File: src/rtl/ahb_lite_decoder_mux_if.sv
// ahb_lite_decoder_mux_if
//   Master-side AHB-Lite signals between the Cortex-M0 and the decoder/mux.
//   modport master : CPU view (drives address/transfer, receives data/ready/response)
//   modport slave  : interconnect view (receives address/transfer, drives data/ready/response)
//   Signals: m_haddr[31:0], m_htrans[1:0], m_hrdata[31:0], m_hready, m_hresp[1:0]
interface ahb_lite_decoder_mux_if;
    logic [31:0] m_haddr;
    logic [1:0]  m_htrans;
    logic [31:0] m_hrdata;
    logic        m_hready;
    logic [1:0]  m_hresp;

    modport master (
        output m_haddr,
        output m_htrans,
        input  m_hrdata,
        input  m_hready,
        input  m_hresp
    );

    modport slave (
        input  m_haddr,
        input  m_htrans,
        output m_hrdata,
        output m_hready,
        output m_hresp
    );
endinterface

File: src/rtl/ahb_lite_decoder_mux.sv
// ahb_lite_decoder_mux
//   AHB-Lite address decoder and response mux between the Cortex-M0 and the ROM, RAM and
//   peripheral slaves. Unmapped accesses are answered by an internal default slave with the
//   two-cycle ERROR response, and the faulting address is captured.
//   Optional macro BUS_TIMEOUT_EN adds a slave stall watchdog and the timeout_flag output.
// Ports:
//   HCLK, HRESET            : clock, synchronous active-high reset
//   mbus (slave modport)    : master address/transfer in, muxed data/ready/response out
//   s_hready                : HREADY broadcast to all slaves
//   {rom,ram,per}_hsel      : address-phase selects
//   {rom,ram,per}_hrdata, _hready_resp, _hresp : slave data-phase returns
//   err_addr, err_valid     : last unmapped active address, sticky error flag
//   timeout_flag            : sticky stall-timeout flag (BUS_TIMEOUT_EN only)
module ahb_lite_decoder_mux #(
    parameter logic [31:0] ROM_BASE       = 32'h0000_0000,
    parameter logic [31:0] RAM_BASE       = 32'h2000_0000,
    parameter logic [31:0] PER_BASE       = 32'h4000_0000,
    parameter logic [31:0] REGION_MASK    = 32'hE000_0000,
    parameter int unsigned TIMEOUT_CYCLES = 16
) (
    input  logic                         HCLK,
    input  logic                         HRESET,
    ahb_lite_decoder_mux_if.slave        mbus,
    output logic                         s_hready,
    output logic                         rom_hsel,
    output logic                         ram_hsel,
    output logic                         per_hsel,
    input  logic [31:0]                  rom_hrdata,
    input  logic [31:0]                  ram_hrdata,
    input  logic [31:0]                  per_hrdata,
    input  logic                         rom_hready_resp,
    input  logic                         ram_hready_resp,
    input  logic                         per_hready_resp,
    input  logic [1:0]                   rom_hresp,
    input  logic [1:0]                   ram_hresp,
    input  logic [1:0]                   per_hresp,
    output logic [31:0]                  err_addr,
    output logic                         err_valid
`ifdef BUS_TIMEOUT_EN
    ,
    output logic                         timeout_flag
`endif
);

    localparam logic [1:0] SEL_ROM = 2'd0;
    localparam logic [1:0] SEL_RAM = 2'd1;
    localparam logic [1:0] SEL_PER = 2'd2;
    localparam logic [1:0] SEL_DEF = 2'd3;

    localparam logic [1:0] ST_IDLE = 2'd0;
    localparam logic [1:0] ST_ERR1 = 2'd1;
    localparam logic [1:0] ST_ERR2 = 2'd2;

    localparam logic [1:0] RESP_OKAY  = 2'b00;
    localparam logic [1:0] RESP_ERROR = 2'b01;

    logic [31:0] addr_masked;
    logic [1:0]  dec_sel;
    logic [1:0]  dsel_q, dsel_d;
    logic [1:0]  st_q, st_d;
    logic [31:0] err_addr_q, err_addr_d;
    logic        err_valid_q, err_valid_d;
    logic        def_hready;
    logic [1:0]  def_hresp;
    logic        slv_hready;
    logic [1:0]  slv_hresp;
    logic [31:0] slv_hrdata;
    logic        hready;
    logic [1:0]  hresp;
    logic        active;
    logic        def_start;

    // Address decode; earlier regions win on overlap.
    assign addr_masked = mbus.m_haddr & REGION_MASK;

    always_comb begin
        if (addr_masked == ROM_BASE) begin
            dec_sel = SEL_ROM;
        end else if (addr_masked == RAM_BASE) begin
            dec_sel = SEL_RAM;
        end else if (addr_masked == PER_BASE) begin
            dec_sel = SEL_PER;
        end else begin
            dec_sel = SEL_DEF;
        end
    end

    assign rom_hsel = (dec_sel == SEL_ROM);
    assign ram_hsel = (dec_sel == SEL_RAM);
    assign per_hsel = (dec_sel == SEL_PER);

    // Default slave response from FSM state.
    always_comb begin
        def_hready = 1'b1;
        def_hresp  = RESP_OKAY;
        case (st_q)
            ST_ERR1: begin
                def_hready = 1'b0;
                def_hresp  = RESP_ERROR;
            end
            ST_ERR2: begin
                def_hready = 1'b1;
                def_hresp  = RESP_ERROR;
            end
            default: ;
        endcase
    end

    // Data-phase mux keyed by the select registered in the previous address phase.
    always_comb begin
        slv_hrdata = 32'h0;
        slv_hready = def_hready;
        slv_hresp  = def_hresp;
        unique case (dsel_q)
            SEL_ROM: begin
                slv_hrdata = rom_hrdata;
                slv_hready = rom_hready_resp;
                slv_hresp  = rom_hresp;
            end
            SEL_RAM: begin
                slv_hrdata = ram_hrdata;
                slv_hready = ram_hready_resp;
                slv_hresp  = ram_hresp;
            end
            SEL_PER: begin
                slv_hrdata = per_hrdata;
                slv_hready = per_hready_resp;
                slv_hresp  = per_hresp;
            end
            default: ;
        endcase
    end

`ifdef BUS_TIMEOUT_EN
    logic [15:0] cnt_q, cnt_d;
    logic        to2_q, to2_d;
    logic        to_flag_q, to_flag_d;
    logic        to1;

    // First override cycle fires when the stall count reaches the limit; the registered
    // second cycle completes the ERROR pair and lets dsel reload.
    assign to1 = (dsel_q != SEL_DEF) && (cnt_q == 16'(TIMEOUT_CYCLES - 1)) && !to2_q;

    always_comb begin
        hready    = to1 ? 1'b0 : (to2_q ? 1'b1 : slv_hready);
        hresp     = (to1 || to2_q) ? RESP_ERROR : slv_hresp;
        to2_d     = to1;
        to_flag_d = to_flag_q | to1;
        if (hready) begin
            cnt_d = 16'h0;
        end else if (dsel_q != SEL_DEF) begin
            cnt_d = cnt_q + 16'h1;
        end else begin
            cnt_d = cnt_q;
        end
    end

    always_ff @(posedge HCLK) begin
        if (HRESET) begin
            cnt_q     <= 16'h0;
            to2_q     <= 1'b0;
            to_flag_q <= 1'b0;
        end else begin
            cnt_q     <= cnt_d;
            to2_q     <= to2_d;
            to_flag_q <= to_flag_d;
        end
    end

    assign timeout_flag = to_flag_q;
`else
    assign hready = slv_hready;
    assign hresp  = slv_hresp;
`endif

    assign active    = mbus.m_htrans[1] & hready;
    assign def_start = active && (dec_sel == SEL_DEF);

    always_comb begin
        dsel_d      = hready ? dec_sel : dsel_q;
        err_addr_d  = err_addr_q;
        err_valid_d = err_valid_q;
        if (def_start) begin
            err_addr_d  = mbus.m_haddr;
            err_valid_d = 1'b1;
        end
        st_d = st_q;
        case (st_q)
            ST_IDLE: if (def_start) st_d = ST_ERR1;
            ST_ERR1: st_d = ST_ERR2;
            ST_ERR2: st_d = def_start ? ST_ERR1 : ST_IDLE;
            default: st_d = ST_IDLE;
        endcase
    end

    always_ff @(posedge HCLK) begin
        if (HRESET) begin
            dsel_q      <= SEL_DEF;
            st_q        <= ST_IDLE;
            err_addr_q  <= 32'h0;
            err_valid_q <= 1'b0;
        end else begin
            dsel_q      <= dsel_d;
            st_q        <= st_d;
            err_addr_q  <= err_addr_d;
            err_valid_q <= err_valid_d;
        end
    end

    assign mbus.m_hrdata = slv_hrdata;
    assign mbus.m_hready = hready;
    assign mbus.m_hresp  = hresp;
    assign s_hready      = hready;
    assign err_addr      = err_addr_q;
    assign err_valid     = err_valid_q;

endmodule

File: src/flat_wrapper.sv
// flat-port wrapper written by rule: the top's interface ports become plain ports
module ahb_lite_decoder_mux_flat 
#(
    parameter logic [31:0] ROM_BASE       = 32'h0000_0000,
    parameter logic [31:0] RAM_BASE       = 32'h2000_0000,
    parameter logic [31:0] PER_BASE       = 32'h4000_0000,
    parameter logic [31:0] REGION_MASK    = 32'hE000_0000,
    parameter int unsigned TIMEOUT_CYCLES = 16
)
  (HCLK, HRESET, s_hready, rom_hsel, ram_hsel, per_hsel, rom_hrdata, ram_hrdata, per_hrdata, rom_hready_resp, ram_hready_resp, per_hready_resp, rom_hresp, ram_hresp, per_hresp, err_addr, err_valid, mbus_m_haddr, mbus_m_htrans, mbus_m_hrdata, mbus_m_hready, mbus_m_hresp);
  ahb_lite_decoder_mux_if mbus_i ();
  input  logic HCLK;
  input  logic HRESET;
  output logic s_hready;
  output logic rom_hsel;
  output logic ram_hsel;
  output logic per_hsel;
  input  logic [31:0] rom_hrdata;
  input  logic [31:0] ram_hrdata;
  input  logic [31:0] per_hrdata;
  input  logic rom_hready_resp;
  input  logic ram_hready_resp;
  input  logic per_hready_resp;
  input  logic [1:0] rom_hresp;
  input  logic [1:0] ram_hresp;
  input  logic [1:0] per_hresp;
  output logic [31:0] err_addr;
  output logic err_valid;
  input wire logic [$bits(mbus_i.m_haddr)-1:0] mbus_m_haddr;
  input wire logic [$bits(mbus_i.m_htrans)-1:0] mbus_m_htrans;
  output wire logic [$bits(mbus_i.m_hrdata)-1:0] mbus_m_hrdata;
  output wire logic [$bits(mbus_i.m_hready)-1:0] mbus_m_hready;
  output wire logic [$bits(mbus_i.m_hresp)-1:0] mbus_m_hresp;
  assign mbus_i.m_haddr = mbus_m_haddr;
  assign mbus_i.m_htrans = mbus_m_htrans;
  assign mbus_m_hrdata = mbus_i.m_hrdata;
  assign mbus_m_hready = mbus_i.m_hready;
  assign mbus_m_hresp = mbus_i.m_hresp;
  ahb_lite_decoder_mux #(.ROM_BASE(ROM_BASE), .RAM_BASE(RAM_BASE), .PER_BASE(PER_BASE), .REGION_MASK(REGION_MASK), .TIMEOUT_CYCLES(TIMEOUT_CYCLES)) u_core (.HCLK(HCLK), .HRESET(HRESET), .mbus(mbus_i), .s_hready(s_hready), .rom_hsel(rom_hsel), .ram_hsel(ram_hsel), .per_hsel(per_hsel), .rom_hrdata(rom_hrdata), .ram_hrdata(ram_hrdata), .per_hrdata(per_hrdata), .rom_hready_resp(rom_hready_resp), .ram_hready_resp(ram_hready_resp), .per_hready_resp(per_hready_resp), .rom_hresp(rom_hresp), .ram_hresp(ram_hresp), .per_hresp(per_hresp), .err_addr(err_addr), .err_valid(err_valid));
endmodule
File: config.mk
export PLATFORM = asap7
export DESIGN_NAME = ahb_lite_decoder_mux_flat
export DESIGN_NICKNAME = d
export VERILOG_FILES = /design/src/rtl/ahb_lite_decoder_mux_if.sv /design/src/rtl/ahb_lite_decoder_mux.sv /design/src/flat_wrapper.sv
export SDC_FILE = /design/constraint.sdc
export NUM_CORES = 1
export LEC_CHECK = 0
export BUFFER_PORTS_ARGS = -buffer_cell BUFx3_ASAP7_75t_R
export CORE_MARGIN = 0.75
export CORE_UTILIZATION = 25
export CORNER = BC
export DETAILED_ROUTE_END_ITERATION = 8
export PLACE_DENSITY = 0.59
export SYNTH_ARGS = -nofsm -noshare
export SYNTH_HDL_FRONTEND = slang
export SYNTH_SLANG_ARGS = --single-unit
export TNS_END_PERCENT = 100
File: constraint.sdc
# times in ps, capacitances in fF
create_clock -name HCLK -period 500 [get_ports HCLK]
set_input_delay 100 -clock HCLK [delete_from_list [all_inputs] [get_ports HCLK]]
set_output_delay 100 -clock HCLK [all_outputs]
set_load 0.5 [all_outputs]
==> results.txt, run 1 <==
The post-synthesis area per instance came out at 0.116 um2. The number of sinks driven by the clock tree came out at 37. The worst setup path is launched from a flip-flop. The top-area cell type share of the netlist area came out at 31.1%. In the final layout, flip-flops and latches occupy 10.8 um2.

The final worst slack came out at 115 ps. The count of final hold-check violations is 0. The power per cell area came out at 6190 nW/um2. The worst setup path is captured at a primary output. The reg2reg setup slack came out at 123 ps.

For the final database, setup skew stands at 2.07 ps. In the final routing, the length of wire on M2 measures 424 um. By area, the combinational part of the netlist is dominated by compound AO/OA/AOI/OAI gates.

In this run the tightest slew margin relative to its limit is 46.6%. Across every metal layer, demand over resource in global routing totals 7.41%. The post-synthesis share of cell area spent on xor and xnor gates is 0.462%.

The path class of the tightest hold or removal check is flip-flop to flip-flop. The post-CTS clock slew at the launch and capture registers of the worst setup and hold paths is 18 ps. The post-detailed-route wirelength per cell came out at 1.93 um. The I/O pin count came out at 213. The floorplan step defined a die boundary enclosing 176 um2. The number of CTS-inserted buffers is 5. Counting flops and latches in the post-synthesis netlist gives 37. The placer congestion estimate came out at 0.575. The slew at the pin closest to its max-slew limit is 171 ps.

Walking the worst path, the cells encountered are AND2x4 -> AO21x1 -> AO22x2 -> BUFx3. The final layout net count is 631. TritonCTS built the clock tree.

The row count is 43. In this run the remaining antenna-violating nets after routing total 0. In this run, post-CTS repair resized a total of 0 instances. The number of buffers between clock root and the deepest sink is 2. Entering global routing, the biggest net connects 40 pins.

The number of antenna diodes in the final layout is 0. The critical path data required time is 400 ps. Of all cell types, the one taking the most synthesized area is DFFHQNx1. The post-synthesis sequential area ratio is 31.1%. The synthesized netlist contains 23 unique library cells. The floorplan step set the die height to 13.3 um.

Wires add up to 1.11 mm. The via count of the first global-routing pass is 3517. The placement-stage worst setup slack came out at 128 ps. The final route contains 3594 vias. The reported max-cap violation count came out at 0.

The leakage power is 35.3 nW. The worst-skew pair later-pin latency came out at 41 ps. Data on the critical path arrives at its endpoint at 285 ps. The largest driver fanout on the critical path is 39. Detailed placement ended at an HPWL of 844 um. When the netlist entered floorplanning its net count stood at 439. The post-synthesis cell area is 34.7 um2. The minimum clock period is 385 ps. The wire length of the first global-routing pass came out at 1.72 mm. The layout overhead on the synthesized area is 55.8%. The number of detailed-route iterations in the first pass came out at 2. The wire length on M3 is 431 um. The final max-slew violation count came to 0. The run finished with clean final reports. The largest individual stage delay along the critical path comes from the cell DFFHQNx1. The number of port buffers came out at 211. The final routed DRC violation total came out at 0. The cell count after synthesis is 298.

The setup violation total in the final timing report is 0. Setup repair after global routing left no endpoint under its margin. The critical path's largest stage delay is 97 ps. The setup path with the least slack is of type flip-flop to primary output. The floorplan die width is 13.3 um. The total congestion overflow after global routing came out at 0. The detail-routed via count per cell came out at 6.23. The fraction of final layout cells sized beyond drive strength 1 is 61.3%. Across the VDD grid, the largest voltage drop is 1.62 mV.

Of the total synthesized cell area, the portion taken by AND, OR, NAND and NOR gates is 13.5%. The synthesized netlist devotes 0% of its cell area to adder and majority cells. The highest achievable clock rate is 2590 MHz. The count of filler cells inserted in the layout is 698. The first routing iteration left 69 violations. By area the synthesized netlist is led by DFFHQNx1 31%, AO21x1 18%, AO22x1 12%. The length of routed M4 wiring came out at 177 um. The final clock period utilization by the worst path is 77.1%. The compound-gate portion of the synthesized area is 42.4%. The post-route setup TNS is 0 ps. The master cell of the clock root buffer is BUFx4. The number of setup buffers added after CTS came out at 0. The H-tree depth came out at 2. The number of warnings reported in the yosys synthesis log came out at 1.

In the final layout, the multi-input gates occupy 19.6 um2. The end-of-flow core utilization came out at 39.6%. The hold buffer count at cts came out at 0. The core region area is 137 um2. For this configuration, the core starts out at a cell density of 25.4%.
worst paths after layout:
| kind | from | endpoint | depth (start not counted) |
|---|---|---|---|
| worst max register to register | u_core.dsel_q[1]$_SDFFE_PP1P_ | u_core.err_addr[11]$_SDFFE_PP0P_ | 5 |
| worst max-delay path | u_core.dsel_q[1]$_SDFFE_PP1P_ | mbus_m_hready | 4 |
| worst min-delay path | u_core.err_valid$_SDFFE_PP0P_ | u_core.err_valid$_SDFFE_PP0P_ | 1 |
| worst min register to register | u_core.err_valid$_SDFFE_PP0P_ | u_core.err_valid$_SDFFE_PP0P_ | 1 |
per-layer routing:
layer / GRT usage, % / share of wire, % / vias to the layer above
M1: - / - / 1421
M2: 17.0 / 38 / 1736
M3: 12.6 / 39 / 328
M4: 4.00 / 16 / 109
M5: 3.11 / 7.0 / 0
M6: 0 / 0 / 0
M7: 0 / 0 / -
placed cells by master, fill, tap and decap left out:
master and instances:
AND4x2 1, BUFx4 5, OA211x2 32, AND2x2 39, INVx2 1, NAND2x1 2, OR3x2 1, BUFx3 213
AO22x2 1, BUFx2 1, AND2x4 1, AOI21x1 1, XOR2x2 1, OA21x2 1, AO22x1 33, DFFHQNx1 37
NOR2x1 1, INVx3 1, OR3x1 1, AND3x1 2, INVx5 1, NAND3x1 1, INVx1 40, AO21x1 72
OR2x4 2
critical path: cells and delay by family (launching register included):
family          cells  cell delay, ps
simple gates        1              38
buf+inv             1              29
flops               1              97
compound gates      2              68
metrics by stage:
stage	cells	hold WS (ps)	power, mW	instance area [um2]
6_report	577	36.3	0.335	54.1
5_1_grt	577	39.1	0.347	54.1
4_1_cts	577	36.9	0.338	54.1
3_5_place_dp	569	36.5	0.269	53.3
3_3_place_gp	569	36.2	0.268	53.3
2_1_floorplan	298	35.0	0.210	34.7
cell families (layout without fill, tap and decap cells):
group | Yosys count | after routing
buf+inv | 69 | 262
xor+xnor | 1 | 1
simple gates | 51 | 51
flops | 37 | 37
compound gates | 140 | 140
power by group:
group	internal, mW	switching, mW
clock network	0.0293	0.0411
logic	0.0879	0.0464
registers	0.125	0.00476
total	0.243	0.0923
synth_stat cells:
| cell | instances |
|---|---|
| OR2x4 | 2 |
| AND4x2 | 1 |
| NAND2x1 | 2 |
| AO22x2 | 1 |
| DFFHQNx1 | 37 |
| XOR2x2 | 1 |
| BUFx12f | 1 |
| OA21x2 | 1 |
| OR3x2 | 1 |
| AO22x1 | 33 |
| AO21x1 | 72 |
| OR3x1 | 1 |
| AND2x2 | 39 |
| INVx1 | 40 |
| INVx2 | 1 |
| OA211x2 | 32 |
| BUFx2 | 23 |
| AND3x1 | 2 |
| NAND3x1 | 1 |
| NOR2x1 | 1 |
| AND2x4 | 1 |
| AOI21x1 | 1 |
| BUFx6f | 4 |
state kept, by name, summed over array words and instances, names as in the netlist:
name / count
u_core.st_q: 2
u_core.err_valid: 1
u_core.err_addr: 32
u_core.dsel_q: 2
cell type report:
type	instances	share of cell area, %
multi-input combinational	192	36.2
sequential	37	20.0
clock buffer	6	1.08
inverter	41	3.34
tap	86	4.64
timing repair buffer	213	34.5
clock inverter	2	0.324
Note: power is estimated with default switching activity, not from simulation.
==> inputs of run 2 (changes only) <==
Settings changed: PLACE_DENSITY 0.59 to 0.61.
Clock period 500 ps to 310 ps, I/O delays scaled along.
==> run 2 against run 1 <==
Against the previous run:
- via count is 1.1% higher
- non-clock buffer count rose by 6
- register-to-register slack worse by 45 ps
- cell area up 1.7%
- utilization increased by 0.68 points
- combinational power is 65% higher
- hold slack got worse by 12 ps
- setup slack worse by 100 ps
- cell count grew 1.0%
- first-iteration DRC count shrank 2.9%
- clock skew rose by 0.61 ps
- clock-buffer cell count increased by 2
- critical path type unchanged
- largest power group unchanged
==> results.txt, run 2 (synthesis gave the netlist of run 1 again) <==
The placer congestion estimate came out at 0.560 (was 0.575). The cell total after placement is 575 (was 569). The M4 usage came out at 3.46% (was 4.00%). The critical path data required time was 248 ps (was 400 ps). The M2 layer wirelength in the final routing came out at 417 um (was 424 um). The most common library cell in the layout ignoring fill and taps is BUFx3 (unchanged). The worst-skew pair later-pin latency came to 42 ps (was 41 ps). The type of the setup path with the least slack is flip-flop to primary output (unchanged). The slew at the pin closest to its max-slew limit was 143 ps (was 171 ps). The I/O pin count is 213 (unchanged). The type of element launching the critical path was a flip-flop (unchanged). The number of non-filler instances in the completed layout is 583 (was 577). The largest driver fanout on the critical path was 38 (was 39).

The number of sinks driven by the clock tree was 37 (unchanged). The fraction of final layout cells sized beyond drive strength 1 came out at 62.0% (was 61.3%). The length of routed M4 wiring is 160 um (was 177 um). The die area was 176 um2 (unchanged). The number of vias in the routed layout came out at 3632 (was 3594).

The flip-flop count of the largest register, all copies and words added is 32 (unchanged). The post-CTS clock slew at the launch and capture registers of the worst setup and hold paths came out at 18 ps (about the same). Derived from the worst setup path, the maximum achievable clock frequency is 3360 MHz. The detail-routed via count per cell is 6.23 (about the same). Result of the run: complete, no violations (unchanged).

The layout overhead on the synthesized area is 58.5% (was 55.8%). The H-tree depth is 2 (unchanged). The classification of the worst-slack hold path was input port to flip-flop (was flip-flop to flip-flop).

The wire length of the first global-routing pass is 1.73 mm (was 1.72 mm). The DRC marker count from the first detailed-route iteration was 67 (was 69). The total congestion overflow after global routing is 0 (unchanged). RSZ-0062 raised after global routing: no (unchanged).

The pin count of the biggest net entering global routing came out at 39 (was 40). The wire length on M3 came out at 479 um (was 431 um). The via count of the first global-routing pass is 3537 (was 3517). The leakage power came out at 36.3 nW (was 35.3 nW). The M3 global-route usage is 13.9% (was 12.6%). The count of inserted antenna diode cells is 0 (unchanged). The power per cell area is 10600 nW/um2 (was 6190 nW/um2).

The remaining max-slew budget at the tightest pin came out at 55.4% (was 46.6%). Subtracting the final worst setup slack from the clock period gives 298 ps. The number of nets still failing antenna checks after routing came out at 0 (unchanged). Most frequent cells in the layout: 218 x BUFx3, 72 x AO21x1, 40 x INVx1 (was 213 x BUFx3, 72 x AO21x1, 40 x INVx1). The number of port buffers came out at 211 (unchanged). The vertical die dimension is 13.3 um (unchanged).

The worst vdd rail ir drop came to 2.79 mV (was 1.62 mV). The reported max-cap violation count was 0 (unchanged). The starting utilization of the core area came out at 25.4% (unchanged). The floorplan die width is 13.3 um (unchanged). The arrival time at the worst endpoint came out at 236 ps (was 285 ps). The clock skew after layout is 2.68 ps (was 2.07 ps). The global routing's busiest layer was M2 (unchanged). The count of final hold-check violations is 0 (unchanged). The setup violation total in the final timing report was 0 (unchanged). The core region area came to 137 um2 (unchanged). The final layout net count came to 637 (was 631). The detailed placer's ending HPWL came out at 876 um (was 844 um). The instance area at placement is 53.9 um2 (was 53.3 um2).

The post-detailed-route wirelength per cell is 1.93 um (about the same). In the finished design, the share of the clock period the worst path needs comes to 96.1%. The area of all placed cells without fillers came out at 55.0 um2 (was 54.1 um2). The row count is 43 (unchanged). The number of detailed-route iterations in the first pass came out at 4 (was 2). The routed wire length is 1.13 mm (was 1.11 mm). The final routed DRC violation total came to 0 (unchanged). The endpoint class of the critical path is a primary output (unchanged).

The post-route setup TNS came out at 0 ps (unchanged). The TritonCTS clock tree is built (unchanged). The M2 usage in global routing is 16.6% (was 17.0%).

The number of buffers between clock root and the deepest sink is 2 (unchanged). The aggregate global-route resource usage is 7.45% (was 7.41%). The master cell of the clock root buffer is BUFx4 (unchanged). The final max-slew violation count came out at 0 (unchanged). The number of CTS-inserted buffers came out at 5 (unchanged).
[run 2: path summary, 6_finish.rpt]
kind	end	from	slack, ps	depth (start not counted)
worst max-delay path	s_hready	u_core.dsel_q[1]$_SDFFE_PP1P_	12	5
worst min register to register	u_core.err_valid$_SDFFE_PP0P_	u_core.err_valid$_SDFFE_PP0P_	36	1
worst max register to register	u_core.err_addr[9]$_SDFFE_PP0P_	u_core.dsel_q[1]$_SDFFE_PP1P_	77	6
worst min-delay path	u_core.err_valid$_SDFFE_PP0P_	HRESET	25	2
[run 2: final cells by class]
| class | count | area [um2] |
|---|---|---|
| timing repair buffer | 219 | 19.2 |
| fill | 713 | 81.7 |
| inverter | 41 | 1.81 |
| multi-input combinational | 192 | 19.6 |
| clock buffer | 8 | 1.09 |
| sequential | 37 | 10.8 |
| tap | 86 | 2.51 |
[run 2: repair_timing]
action                                  4_1_cts  5_1_grt
setup buffers                                 0        0
endpoints found under the setup margin        0        2
hold buffers                                  0        0
resized for setup                             0        1
[run 2: critical path: stages (launching register included)]
cell and delay, ps:
DFFHQNx2 64, AND2x4 24, AO21x1 17, AO22x2 21
BUFx3 29, BUFx3 25
[run 2: metrics by stage]
| step | total power, mW | worst slack (ps) | hold WS [ps] | utilization, % |
|---|---|---|---|---|
| after floorplan | 0.338 | 93.4 | 35.0 | - |
| after global placement | 0.436 | 51.2 | 36.1 | 39.4 |
| after detailed placement | 0.437 | 50.8 | 36.4 | 39.4 |
| after CTS | 0.588 | 3.12 | 25.0 | 40.2 |
| after global routing | 0.601 | 6.24 | 23.7 | 40.2 |
| final | 0.583 | 12.2 | 24.7 | 40.2 |
[run 2: layer usage]
layer  vias up  part of all wire (%)
M1        1433                     -
M2        1765                    37
M3         327                    42
M4         107                    14
M5           0                   6.2
M6           0                     0
M7           -                     0
[run 2: power by group]
| group | total (mW) | switching, mW | internal, mW |
|---|---|---|---|
| clock | 0.154 | 0.0638 | 0.0897 |
| combinational | 0.221 | 0.0771 | 0.144 |
| sequential | 0.209 | 0.00635 | 0.202 |
==> inputs of run 3 (changes only) <==
Settings changed: ABC_AREA from default to 1, CORE_ASPECT_RATIO from default to 0.6, PLACE_DENSITY 0.61 to 0.58.
Clock period 310 ps to 320 ps, I/O delays scaled along.
==> run 3 against run 2 <==
Against the previous run:
- setup slack better by 2.9 ps
- critical path depth down 1
- combinational power rose to 3.1 times the previous value
- sequential share of layout area down 0.43 points
- register-to-register slack worse by 16 ps
- synthesized cell count unchanged
- clock-buffer cell count down 1
- global-route usage down 0.61 points
- power up 83%
- cell count down 3.4%
==> results.txt, run 3 <==
The post-CTS clock slew at the launch and capture registers of the worst setup and hold paths was 17 ps (was 18 ps). The reported max-cap violation count was 0 (unchanged). The overall power after layout was 1.07 mW (was 0.583 mW). The placer congestion estimate came out at 0.541 (was 0.560). The number of sinks driven by the clock tree came out at 37 (unchanged). The routed wire length came out at 1.06 mm (was 1.13 mm). The wire length of the first global-routing pass was 1.70 mm (was 1.73 mm).

The final layout net count is 635 (was 637). The flip-flop count of the largest register, all copies and words added is 32 (unchanged). The critical path data required time was 256 ps (was 248 ps). The number of nets still failing antenna checks after routing came out at 0 (unchanged).

The number of flip-flops and latches in the synthesized netlist came out at 37 (unchanged). The worst vdd rail ir drop came out at 3.73 mV (was 2.79 mV). The dominant cell type by area after synthesis is DFFHQNx1 (unchanged).

The number of buffers between clock root and the deepest sink came out at 2 (unchanged). The master cell of the clock root buffer is BUFx4 (unchanged). The combined buffer and inverter count along the critical path is 2 (unchanged).

The post-synthesis sequential area ratio came out at 29.3% (was 31.1%). The slew at the pin closest to its max-slew limit is 152 ps (was 143 ps). The number of vias in the routed layout came out at 3567 (was 3632). The post-detailed-route wirelength per cell was 1.89 um (was 1.93 um). The I/O pin count came to 213 (unchanged). The leakage power is 36.8 nW (was 36.3 nW). The leading cell type by number of instances after synthesis is INVx1 (was AO21x1). The type of element launching the critical path is a flip-flop (unchanged). The type of the setup path with the least slack is flip-flop to primary output (unchanged). The post-synthesis share of cell area spent on xor and xnor gates came out at 0.435% (was 0.462%).

The final clock period utilization by the worst path came out at 95.3%. The number of detailed-route iterations in the first pass came to 4 (unchanged). The via count of the first global-routing pass is 3548 (was 3537).

The detail-routed via count per cell is 6.34 (was 6.23). The arrival time at the worst endpoint came out at 241 ps (was 236 ps). The worst hold margin came out at 32.1 ps (was 24.7 ps). The starting utilization of the core area is 25.6% (was 25.4%). The aggregate global-route resource usage came out at 6.84% (was 7.45%). Cells along the critical path: INVx2 -> NOR2x1 -> AO221x1 -> BUFx3 (was AND2x4 -> AO21x1 -> AO22x2 -> BUFx3 -> BUFx3). The total area of sequential cells came out at 10.8 um2 (about the same).

The number of port buffers came out at 211 (unchanged). Most frequent cells in the layout: 213 x BUFx3, 38 x INVx1, 37 x AND3x1, 37 x DFFHQNx1, 34 x OAI21x1 (was 218 x BUFx3, 72 x AO21x1, 40 x INVx1). The H-tree depth came to 2 (unchanged). Counting I/O delays and the setup requirement, the final critical path takes 305 ps. Top post-synthesis cells by count: 38 x INVx1, 37 x AND3x1, 37 x DFFHQNx1, 34 x OAI21x1, 33 x AO221x1 (was 72 x AO21x1, 40 x INVx1, 39 x AND2x2, 37 x DFFHQNx1, 33 x AO22x1). The end-of-flow core utilization is 39.1% (was 40.2%). The kind of cell adding the most delay to the critical path is simple AND/OR/NAND/NOR gates (was flip-flops).

RSZ-0062 raised after global routing: no (unchanged). The post-synthesis cell area came to 36.8 um2 (was 34.7 um2). The count of inserted antenna diode cells is 0 (unchanged). The pin count of the biggest net entering global routing is 67 (was 39).

The total congestion overflow after global routing came out at 0 (unchanged). The vertical die dimension is 10.9 um (was 13.3 um). The post-route setup TNS is 0 ps (unchanged). The final routed DRC violation total is 0 (unchanged). The row count came out at 34 (was 43). The post-synthesis area per instance came out at 0.124 um2 (was 0.116 um2). The predominant post-synthesis flop cell is DFFHQNx1 (unchanged). The simple-gate area share of the yosys netlist is 33.5% (was 13.5%). The number of instances on the worst hold path came out at 2 (unchanged). The clock skew after layout came to 2.47 ps (was 2.68 ps). The compound-gate portion of the synthesized area came to 25.3% (was 42.4%).

The highest achievable clock rate is 3280 MHz. The number of warnings reported in the yosys synthesis log is 1 (unchanged). Dominant cells by area after synthesis: DFFHQNx1 29%, AO221x1 13%, OAI21x1 11% (was DFFHQNx1 31%, AO21x1 18%, AO22x1 12%).

The share of flip-flops with an asynchronous set or reset is 0% (unchanged). The critical path's slowest cell was NOR2x1 (was DFFHQNx2). The core region area is 144 um2 (was 137 um2). The floorplan die width came to 17.2 um (was 13.3 um). The total area of multi-input combinational cells is 21.9 um2 (was 19.6 um2).

The remaining max-slew budget at the tightest pin came out at 52.5% (was 55.4%). The endpoint class of the critical path is a primary output (unchanged). The cell count after synthesis came out at 298 (unchanged).

The count of filler cells inserted in the layout came to 718 (was 713). The layout overhead on the synthesized area is 52.5% (was 58.5%). The count of final hold-check violations was 0 (unchanged). The setup violation total in the final timing report came to 0 (unchanged).

The fraction of final layout cells sized beyond drive strength 1 came out at 55.4% (was 62.0%). The most common library cell in the layout ignoring fill and taps is BUFx3 (unchanged). The detailed placer's ending HPWL is 863 um (was 876 um). The classification of the worst-slack hold path is input port to flip-flop (unchanged).

The worst-skew pair later-pin latency was 41 ps (was 42 ps). The number of CTS-inserted buffers came out at 5 (unchanged). The TritonCTS clock tree is built (unchanged).

The post-synthesis cell type count is 23 (unchanged). The dominant combinational cell family by area after synthesis was simple AND/OR/NAND/NOR gates (was compound AO/OA/AOI/OAI gates). The largest driver fanout on the critical path is 33 (was 38). The top-area cell type share of the netlist area is 29.3% (was 31.1%).

The critical path depth in cells was 4 (was 5). The cell depth of the worst flop-to-flop path is 7 (was 6). Result of the run: complete, no violations (unchanged). The power per cell area came to 19000 nW/um2 (was 10600 nW/um2). The net count after synthesis was 439 (unchanged). The die area came out at 187 um2 (was 176 um2). The final max-slew violation count came out at 0 (unchanged). The DRC marker count from the first detailed-route iteration came out at 108 (was 67). The share of synthesized cell area in full adder, half adder and majority cells came out at 0% (unchanged).

The critical path's largest stage delay is 57 ps (was 64 ps).
[run 3: cell types whose count changed in the layout (fill, tap and decap cells not counted), sizes merged, moves of 5 or more]
cell	previous run	this run
AO21	72	0
NOR2	1	39
AND3	2	37
AO22	34	0
OAI21	0	34
AO221	0	33
OA211	32	0
AND2	40	34
BUF	227	222
NAND2	2	7
[run 3: cell families (layout without fill, tap and decap cells)]
family / Yosys count / in the layout
xor+xnor: 1 / 1
simple gates: 122 / 122
compound gates: 71 / 71
buf+inv: 67 / 264
flops: 37 / 37
[run 3: where the power goes]
group,total (mW),switching [mW],internal (mW)
sequential,0.276,0.0312,0.245
clock,0.111,0.0599,0.0506
combinational,0.678,0.294,0.384
[run 3: layout make-up]
cell class	instances	area share (%)
Sequential cell	37	19.2
Multi-Input combinational cell	194	38.9
Clock inverter	1	0.130
Clock buffer	7	1.25
Timing Repair Buffer	215	33.7
Inverter	41	3.27
Tap cell	68	3.53
[run 3: worst paths after layout]
check                                           to  slack (ps)                           from
hold reg to reg      u_core.err_valid$_SDFFE_PP0P_          36  u_core.err_valid$_SDFFE_PP0P_
setup / recovery                 mbus_m_hrdata[10]          15  u_core.dsel_q[1]$_SDFFE_PP1P_
hold / removal       u_core.err_valid$_SDFFE_PP0P_          32                         HRESET
setup reg to reg  u_core.err_addr[19]$_SDFFE_PP0P_          61  u_core.dsel_q[1]$_SDFFE_PP1P_
[run 3: worst register-to-register path: stages (launching register included)]
cell      delay, ps
DFFHQNx1         54
BUFx3            46
NAND3x1          15
NAND2x1          16
OAI21x1          10
BUFx6f           27
AND2x2           76
NOR2x1            8
[run 3: repair_timing]
item,4_1_cts,5_1_grt
setup buffers,0,0
hold endpoints to repair,0,0
resized for setup,0,1
endpoints found under the setup margin,0,1
hold buffers,0,0
[run 3: routing by layer]
layer  wire length (um)  part of all wire [%]  vias up  track usage [%]
M1                    -                     -     1398                -
M2                  388                    37     1702             14.5
M3                  430                    40      304             11.5
M4                  126                    12      163             3.97
M5                  116                    11        0             3.93
M6                    0                     0        0                0
M7                    0                     0        -                0
[run 3: per-stage QoR]
| step | instance area [um2] | std cells | setup slack [ps] |
|---|---|---|---|
| after floorplan | 36.8 | 298 | 118 |
| after global placement | 55.3 | 555 | 60.6 |
| after detailed placement | 55.3 | 555 | 59.4 |
| after CTS | 56.1 | 563 | 12.3 |
| after global routing | 56.2 | 563 | 4.39 |
| final | 56.2 | 563 | 15.0 |
